<file path="src/rtl/fifo_arb_pkg.sv">
// Shared types and sizing helpers for the FIFO write-port arbiter.
//   arb_state_t : arbiter FSM state (IDLE / GRANT)
//   BURST_W     : width of the per-grant burst counter
//   id_w()      : owner index width, max(1, clog2(n))
package fifo_arb_pkg;

  typedef enum logic {
    IDLE  = 1'b0,
    GRANT = 1'b1
  } arb_state_t;

  localparam int BURST_W = 4;

  function automatic int id_w(input int n);
    return (n < 2) ? 1 : $clog2(n);
  endfunction

endpackage

</file>
<file path="src/rtl/sync_fifo_wr_arbiter_rr_pick.sv">
// rr_pick: combinational round-robin selector.
//   req        in  NUM_REQ  request vector
//   last_owner in  ID_W     previous owner; scan starts one above it
//   pick_valid out 1        any request present
//   pick_id    out ID_W     first requester at or after last_owner+1 (mod NUM_REQ)
module rr_pick
  import fifo_arb_pkg::*;
#(
  parameter  int NUM_REQ = 4,
  localparam int ID_W    = id_w(NUM_REQ)
) (
  input  logic [NUM_REQ-1:0] req,
  input  logic [ID_W-1:0]    last_owner,
  output logic               pick_valid,
  output logic [ID_W-1:0]    pick_id
);

  // Distance of requester j from the scan start; the previous owner ends
  // up at NUM_REQ-1, i.e. lowest priority but still eligible.
  function automatic int rr_dist(input int j, input int lo);
    return (j - lo - 1 + 2 * NUM_REQ) % NUM_REQ;
  endfunction

  int best_d;

  always_comb begin
    pick_valid = 1'b0;
    pick_id    = '0;
    best_d     = NUM_REQ;
    for (int j = 0; j < NUM_REQ; j++) begin
      if (req[j] && (rr_dist(j, int'(last_owner)) < best_d)) begin
        best_d     = rr_dist(j, int'(last_owner));
        pick_valid = 1'b1;
        pick_id    = ID_W'(j);
      end
    end
  end

endmodule

</file>
<file path="src/rtl/sync_fifo_wr_arbiter.sv">
// sync_fifo_wr_arbiter: round-robin arbiter sharing one FIFO write port
// among NUM_REQ valid/ready producers, with a per-grant burst limit.
//   clk_i, rst_i   clock, synchronous active-high reset
//   req_valid_i    per-producer word available
//   req_data_i     producer k data at [k*DATA_W +: DATA_W]
//   req_ready_o    per-producer accept (one-hot or zero)
//   fifo_full_i    FIFO full; blocks transfers in the same cycle
//   fifo_wr_en_o   FIFO write enable (= transfer)
//   fifo_data_o    owner's data while granted, else 0
//   grant_valid_o  a producer owns the port
//   grant_id_o     owner index while granted, else 0
module sync_fifo_wr_arbiter
  import fifo_arb_pkg::*;
#(
  parameter  int NUM_REQ   = 4,
  parameter  int DATA_W    = 16,
  parameter  int MAX_BURST = 4,
  localparam int ID_W      = id_w(NUM_REQ)
) (
  input  logic                      clk_i,
  input  logic                      rst_i,
  input  logic [NUM_REQ-1:0]        req_valid_i,
  input  logic [NUM_REQ*DATA_W-1:0] req_data_i,
  output logic [NUM_REQ-1:0]        req_ready_o,
  input  logic                      fifo_full_i,
  output logic                      fifo_wr_en_o,
  output logic [DATA_W-1:0]         fifo_data_o,
  output logic                      grant_valid_o,
  output logic [ID_W-1:0]           grant_id_o
);

  arb_state_t               state, state_nx;
  logic [ID_W-1:0]          owner, owner_nx;
  logic [ID_W-1:0]          last_owner, last_owner_nx;
  logic [BURST_W-1:0]       burst_cnt, burst_cnt_nx;

  logic [NUM_REQ-1:0][DATA_W-1:0] req_data_a;
  logic                     granted, owner_vld, xfer, burst_last, rel;
  logic [ID_W-1:0]          pick_base, pick_id;
  logic                     pick_valid;

  assign req_data_a = req_data_i;

  assign granted    = (state == GRANT);
  assign owner_vld  = req_valid_i[owner];
  // Reset gates the transfer so an aborted burst never writes.
  assign xfer       = granted && owner_vld && !fifo_full_i && !rst_i;
  assign burst_last = (burst_cnt == BURST_W'(MAX_BURST - 1));
  // Full alone never releases: it blocks xfer but leaves owner_vld high.
  assign rel        = granted && ((xfer && burst_last) || !owner_vld);

  // On release the departing owner becomes the scan base in the same
  // cycle, so the handover re-arbitrates without a bubble.
  assign pick_base  = rel ? owner : last_owner;

  rr_pick #(.NUM_REQ(NUM_REQ)) u_pick (
    .req        (req_valid_i),
    .last_owner (pick_base),
    .pick_valid (pick_valid),
    .pick_id    (pick_id)
  );

  always_comb begin
    state_nx      = state;
    owner_nx      = owner;
    last_owner_nx = last_owner;
    burst_cnt_nx  = burst_cnt;
    case (state)
      IDLE: begin
        if (pick_valid) begin
          owner_nx     = pick_id;
          burst_cnt_nx = '0;
          state_nx     = GRANT;
        end
      end
      GRANT: begin
        if (xfer) burst_cnt_nx = burst_cnt + 1'b1;
        if (rel) begin
          last_owner_nx = owner;
          if (pick_valid) begin
            owner_nx     = pick_id;
            burst_cnt_nx = '0;
          end else begin
            state_nx     = IDLE;
          end
        end
      end
      default: state_nx = IDLE;
    endcase
  end

  always_ff @(posedge clk_i) begin
    if (rst_i) begin
      state      <= IDLE;
      owner      <= '0;
      last_owner <= ID_W'(NUM_REQ - 1);
      burst_cnt  <= '0;
    end else begin
      state      <= state_nx;
      owner      <= owner_nx;
      last_owner <= last_owner_nx;
      burst_cnt  <= burst_cnt_nx;
    end
  end

  always_comb begin
    req_ready_o = '0;
    fifo_data_o = '0;
    if (granted && !rst_i) begin
      req_ready_o[owner] = owner_vld && !fifo_full_i;
      fifo_data_o        = req_data_a[owner];
    end
  end

  assign fifo_wr_en_o  = xfer;
  assign grant_valid_o = granted && !rst_i;
  assign grant_id_o    = (granted && !rst_i) ? owner : '0;

endmodule

</file>
<file path="config.mk">
export PLATFORM = ihp-sg13g2
export DESIGN_NAME = sync_fifo_wr_arbiter
export DESIGN_NICKNAME = d
export VERILOG_FILES = /design/src/rtl/fifo_arb_pkg.sv /design/src/rtl/sync_fifo_wr_arbiter_rr_pick.sv /design/src/rtl/sync_fifo_wr_arbiter.sv
export SDC_FILE = /design/constraint.sdc
export NUM_CORES = 1
export LEC_CHECK = 0
export BUFFER_PORTS_ARGS = -buffer_cell sg13g2_buf_1
export CORE_UTILIZATION = 44
export DETAILED_ROUTE_END_ITERATION = 12
export HOLD_SLACK_MARGIN = 0.15
export PLACE_DENSITY_LB_ADDON = 0.15
export SYNTH_ARGS = -nofsm -noshare
export SYNTH_HDL_FRONTEND = slang
export SYNTH_HIERARCHICAL = 1
export SYNTH_SLANG_ARGS = --single-unit
</file>
<file path="constraint.sdc">
create_clock -name clk_i -period 1.87 [get_ports clk_i]
set_input_delay 0.374 -clock clk_i [delete_from_list [all_inputs] [get_ports clk_i]]
set_output_delay 0.374 -clock clk_i [all_outputs]
set_load 0.05 [all_outputs]
</file>
==> results.sh, run 1 <==
export IMPL_timing_final_ws_setup_ns=0.168
export IMPL_grt_pass1_vias=1338
export IMPL_core_area_sq_mm=0.00435
export IMPL_antenna_found_initial=0
export IMPL_drive_above_1_share_pct=3.04
export IMPL_finalHoldViolations=0
export IMPL_yosys_top_cells_area="mux4_1 32%, dfrbpq_1 22%, nor2b_1 8.0%, mux2_1 5.3%, o21ai_1 3.6%"
export IMPL_die_w_um=103
export IMPL_multi_input_area_sq_mm=0.00149
export IMPL_port_buffers=94
export IMPL_ys_ff_latch=9
export IMPL_via_per_inst=5.58
export IMPL_clk_pin_slew_worst_paths_ns=0.05
export IMPL_dp_slack_ns=0.0993
export IMPL_cpPeakStageDelay_ns=0.35
export IMPL_cp_common_cell="buf_1"
export IMPL_drv_fanout=0
export IMPL_holdWs_ns=0.329
export IMPL_utilization_pct=64.4
export IMPL_drtPass1Iterations=4
export IMPL_regArea_sq_um=441
export IMPL_slew_viol_final=0
export IMPL_maxSlewHeadroom_pct=84.8
export IMPL_switching_share_pct=29.7
export IMPL_ys_flop_type="dfrbpq_1"
export IMPL_max_freq_ghz=0.587
export IMPL_htree_num_levels=1
export IMPL_crit_fanout=8
export IMPL_ys_seq_area_share_pct=21.6
export IMPL_path_class="register to output pin"
export IMPL_postCtsSetupBuffers=0
export IMPL_p_leak_nw=105
export IMPL_dieArea_sq_mm=0.0106
export IMPL_synth_area_per_cell_sq_um=16.6
export IMPL_p_sw_mw=0.218
export IMPL_finClkSkew_ns=0.000659
export IMPL_cts_made_buffers=3
export IMPL_ctsRootBufferMaster="buf_2"
export IMPL_finalNetCount=302
export IMPL_final_setup_tns_ns=0
export IMPL_core_rowCount=17
export IMPL_n_fill_cell=256
export IMPL_vias=1284
export IMPL_status="finished, final reports clean"
export IMPL_syn_inst=123
export IMPL_clk_latency_ns=0.15
export IMPL_grt_pass1_wl_um=9530
export IMPL_cts_tree="built"
export IMPL_start_kind="register"
export IMPL_place_gp_congestion=0.559
export IMPL_first_iter_violations=66
export IMPL_pwr_share_seq_pct=38.2
export IMPL_rsz0062_at_grt="false"
export IMPL_drcViolationCount=0
export IMPL_setup_viol=0
export IMPL_cpMaxStageDelayCell="buf_1"
export IMPL_wire_per_inst_um=27.1
export IMPL_antenna_cells=0
export IMPL_pin_count=95
export IMPL_wl_um=6230
export IMPL_netlist_area_sq_mm=0.00204
export IMPL_grt_overflow=0
export IMPL_area_growth_pct=37.2
export IMPL_finalCritPeriodShare_pct=91.0
export IMPL_ir_worst_vdd_uv=1040
export IMPL_num_tap_cells=0
export IMPL_endpoint_kind="output pin"
export IMPL_worstHoldPathType="register to register"
export IMPL_holdBufCountCts=0
export IMPL_drv_cap=0
export IMPL_final_cells=230
export IMPL_ys_warn_count=4
export IMPL_timing_final_crit_period_ns=1.70
export IMPL_die_h_um=103
export IMPL_initial_core_util_pct=46.9
export IMPL_path_cells="buf_1 > mux4_1 > nor2b_1 > buf_1"
export IMPL_p_int_mw=0.517
export IMPL_yosys_area_top_type="mux4_1"
export IMPL_cts_buffer_depth=2
export IMPL_grt_start_max_net_pins=9
export IMPL_track_usage_pct=8.19
export IMPL_clock_power_share_pct=9.8
export IMPL_ys_types=28
export IMPL_p_comb_share_pct=52.1
export IMPL_synth_top_cell_area_share_pct=31.7
export IMPL_cts_sinks=9
export IMPL_place_inst=226
export IMPL_ant_nets=0
export IMPL_ctsResizeCount=0
export IMPL_crit_arrival_ns=1.33
export IMPL_tightest_slew_ns=0.381
export IMPL_worstPathRequired_ns=1.50
export IMPL_p_per_area_mw_per_mm2=262
export IMPL_hpwl_um=5590
## sequential cells by signal (all words and copies together) (netlist names)
signal and cells:
burst_cnt 4, granted 1, last_owner 2, owner 2
## kinds of logic (layout without fill, tap and decap cells)
kind of cell,Yosys count,in the layout,share of synthesized area (%)
AO/OA/AOI/OAI,13,13,5.96
buffers and inverters,13,112,5.16
flip-flops,9,9,21.6
multiplexers,23,23,37.1
other,1,9,0.356
AND/OR/NAND/NOR,64,64,29.9
## layer usage
| layer | GRT usage (%) | routed length (um) | vias to the layer above |
|---|---|---|---|
| Metal5 | 0 | 0 | - |
| Metal1 | - | - | 681 |
| Metal4 | 0.230 | 200 | 0 |
| Metal3 | 11.3 | 2470 | 34 |
| Metal2 | 22.8 | 3560 | 569 |
## final timing paths
path | start | to | slack, ns | cells after the start
hold reg to reg | burst_cnt[2] | burst_cnt[2] | 0.33 | 2
setup / recovery | owner[0] | fifo_data_o[11] | 0.17 | 4
hold / removal | burst_cnt[2] | burst_cnt[2] | 0.33 | 2
setup reg to reg | burst_cnt[0] | owner[0] | 0.31 | 9
## cells in the mapped netlist, types with 2 or more instances
cell type,count
nor2b_1,18
mux4_1,17
dfrbpq_1,9
o21ai_1,8
nand2_1,7
nand2b_1,7
mux2_1,6
nor2_1,6
and2_1,5
buf_1,5
inv_1,5
a21oi_1,4
nand3_1,4
or2_1,3
and4_1,2
buf_2,2
nand4_1,2
nor4_1,2
or4_1,2
## placed cells by master (no fill, tap or decap), drive strengths merged, types with 3 or more instances in the layout
| cell | Yosys | routed |
|---|---|---|
| inv | 5 | 6 |
| mux2 | 6 | 6 |
| buf | 8 | 106 |
| a21oi | 4 | 4 |
| or2 | 3 | 3 |
| o21ai | 8 | 8 |
| nand2b | 7 | 7 |
| nor2 | 6 | 6 |
| nor2b | 19 | 19 |
| nand2 | 8 | 8 |
| dfrbpq | 9 | 9 |
| or4 | 3 | 3 |
| nand3 | 4 | 4 |
| tiehi | 1 | 9 |
| mux4 | 17 | 17 |
| and2 | 5 | 5 |
## power by group through the flow
stage	Clock, mW	Sequential [mW]	Combinational [mW]
final	0.0719	0.281	0.383
after global routing	0.0858	0.281	0.407
after CTS	0.0756	0.281	0.384
after detailed placement	0	0.285	0.383
after global placement	0	0.284	0.374
after floorplan	0	0.279	0.311
## critical path: cells and delay by family (launching register included)
| family | cells | cell delay, ns |
|---|---|---|
| buf+inv | 2 | 0.54 |
| mux | 1 | 0.32 |
| flops | 1 | 0.25 |
| simple gates | 1 | 0.08 |
## through the flow
stage / instance area [sq um] / total power, mW
4_1_cts: 2800 / 0.740
3_3_place_gp: 2770 / 0.658
5_1_grt: 2800 / 0.774
2_1_floorplan: 2100 / 0.591
3_5_place_dp: 2770 / 0.668
6_report: 2800 / 0.735
## layout make-up
cell class | instances | share of cell area (%)
sequential | 9 | 15.7
clock inverter | 1 | 0.194
tie | 9 | 2.33
clock buffer | 3 | 0.972
multi-input combinational | 100 | 53.1
inverter | 5 | 0.972
timing repair buffer | 103 | 26.7
Power figures use the tool's default switching activity.
==> run 2: changes to the inputs <==
--- a/config.mk
+++ b/config.mk
@@ -7,6 +7,8 @@
 export LEC_CHECK = 0
 export BUFFER_PORTS_ARGS = -buffer_cell sg13g2_buf_1
 export CORE_UTILIZATION = 44
+export CTS_BUF_LIST = sg13g2_buf_4
+export CTS_CLUSTER_SIZE = 5
 export DETAILED_ROUTE_END_ITERATION = 12
 export HOLD_SLACK_MARGIN = 0.15
 export PLACE_DENSITY_LB_ADDON = 0.15
==> run 2 against run 1 <==
Sequential share of layout area decreased by 0.091 points. Count of clock-buffer cells in the layout unchanged. First-iteration DRC count increased by 3.0%. Critical path depth unchanged.
==> results.sh, run 2 (synthesis gave the netlist of run 1 again) <==
export IMPL_status="finished, final reports clean"
export IMPL_pin_count=95
export IMPL_max_freq_ghz=0.585
export IMPL_grt_overflow=0
export IMPL_cts_buffer_depth=2
export IMPL_slew_viol_final=0
export IMPL_postCtsSetupBuffers=0
export IMPL_grt_pass1_vias=1351
export IMPL_cts_made_buffers=3
export IMPL_tightest_slew_ns=0.382
export IMPL_final_cells=230
export IMPL_finalCritPeriodShare_pct=91.4
export IMPL_vias=1281
export IMPL_holdBufCountCts=0
export IMPL_fin_area_sq_mm=0.00282
export IMPL_place_inst=226
export IMPL_finalNetCount=302
export IMPL_setup_viol=0
export IMPL_ctsResizeCount=0
export IMPL_core_rowCount=17
export IMPL_maxSlewHeadroom_pct=84.8
export IMPL_largest_reg_flops=4
export IMPL_worstPathRequired_ns=1.50
export IMPL_finClkSkew_ns=0.000101
export IMPL_n_fill_cell=255
export IMPL_rsz0062_at_grt="false"
export IMPL_drtPass1Iterations=4
export IMPL_crit_arrival_ns=1.34
export IMPL_num_tap_cells=0
export IMPL_path_class="register to output pin"
export IMPL_cts_sinks=9
export IMPL_multi_input_area_sq_mm=0.00149
export IMPL_final_common_cell="buf_1"
export IMPL_drv_cap=0
export IMPL_place_gp_congestion=0.559
export IMPL_holdWs_ns=0.330
export IMPL_largestRegisters="burst_cnt x4, last_owner x2, owner x2"
export IMPL_cts_tree="built"
export IMPL_place_area_sq_mm=0.00277
export IMPL_hp_start="burst_cnt[3]"
export IMPL_grt_start_max_net_pins=9
export IMPL_initial_core_util_pct=46.9
export IMPL_endpoint_kind="output pin"
export IMPL_crit_start="owner[0]"
export IMPL_die_w_um=103
export IMPL_timing_final_ws_setup_ns=0.160
export IMPL_port_buffers=94
export IMPL_r2r_start="burst_cnt[0]"
export IMPL_htree_num_levels=1
export IMPL_clk_pin_slew_worst_paths_ns=0.04
export IMPL_drcViolationCount=0
export IMPL_core_area_sq_mm=0.00435
export IMPL_drive_above_1_share_pct=3.04
export IMPL_ctsRootBufferMaster="buf_4"
export IMPL_worstHoldPathType="register to register"
export IMPL_first_iter_violations=68
export IMPL_grt_pass1_wl_um=9580
export IMPL_hpwl_um=5590
export IMPL_crit_fanout=8
export IMPL_timing_final_crit_period_ns=1.71
export IMPL_regArea_sq_um=441
export IMPL_wl_um=6270
export IMPL_die_h_um=103
export IMPL_p_leak_nw=104
export IMPL_antenna_cells=0
export IMPL_final_cell_mix="103 x buf_1, 18 x nor2b_1, 17 x mux4_1"
export IMPL_dieArea_sq_mm=0.0106
export IMPL_p_total_mw=0.766
export IMPL_clk_latency_ns=0.16
export IMPL_top_register="burst_cnt"
export IMPL_via_per_inst=5.57
export IMPL_wire_per_inst_um=27.3
export IMPL_dp_slack_ns=0.0993
export IMPL_start_kind="register"
export IMPL_drv_fanout=0
export IMPL_ant_nets=0
export IMPL_final_setup_tns_ns=0
export IMPL_utilization_pct=64.8
export IMPL_finalHoldViolations=0
export IMPL_area_growth_pct=38.0
export IMPL_timing_reg2reg_setup_slack_ns=0.32
export IMPL_track_usage_pct=8.23
export IMPL_antenna_found_initial=0
export IMPL_p_per_area_mw_per_mm2=272
export IMPL_ir_worst_vdd_uv=2480
## run 2: cell types whose count changed in the layout (fill, tap and decap cells not counted)
cell / delta
buf_2: -3
buf_4: +3
## run 2: metal layers
layer,routed length (um),share of wire [%],vias up,GRT usage (%)
Metal5,0,0,-,0
Metal4,289,4.6,0,0.459
Metal3,2470,39,42,11.4
Metal2,3510,56,558,22.7
Metal1,-,-,681,-
## run 2: power breakdown
part / total (mW) / switching, mW / internal [mW]
clock: 0.102 / 0.0418 / 0.0603
combinational: 0.382 / 0.171 / 0.211
sequential: 0.282 / 0.00824 / 0.273
## run 2: worst paths after layout
kind	end	cells past startpoint
setup reg to reg	owner[0]	9
hold reg to reg	burst_cnt[3]	2
hold / removal	burst_cnt[3]	2
setup / recovery	fifo_data_o[11]	4
## run 2: layout make-up
type / count / area share, %
multi-input combinational: 100 / 52.8
timing repair buffer: 103 / 26.5
sequential: 9 / 15.6
tie: 9 / 2.32
clock buffer: 3 / 1.55
inverter: 5 / 0.966
clock inverter: 1 / 0.193
## run 2: worst max-delay path, stage by stage (launching register included)
cell and delay [ns]:
dfrbpq_1 0.24, buf_1 0.35, mux4_1 0.32, nor2b_1 0.08
buf_1 0.19
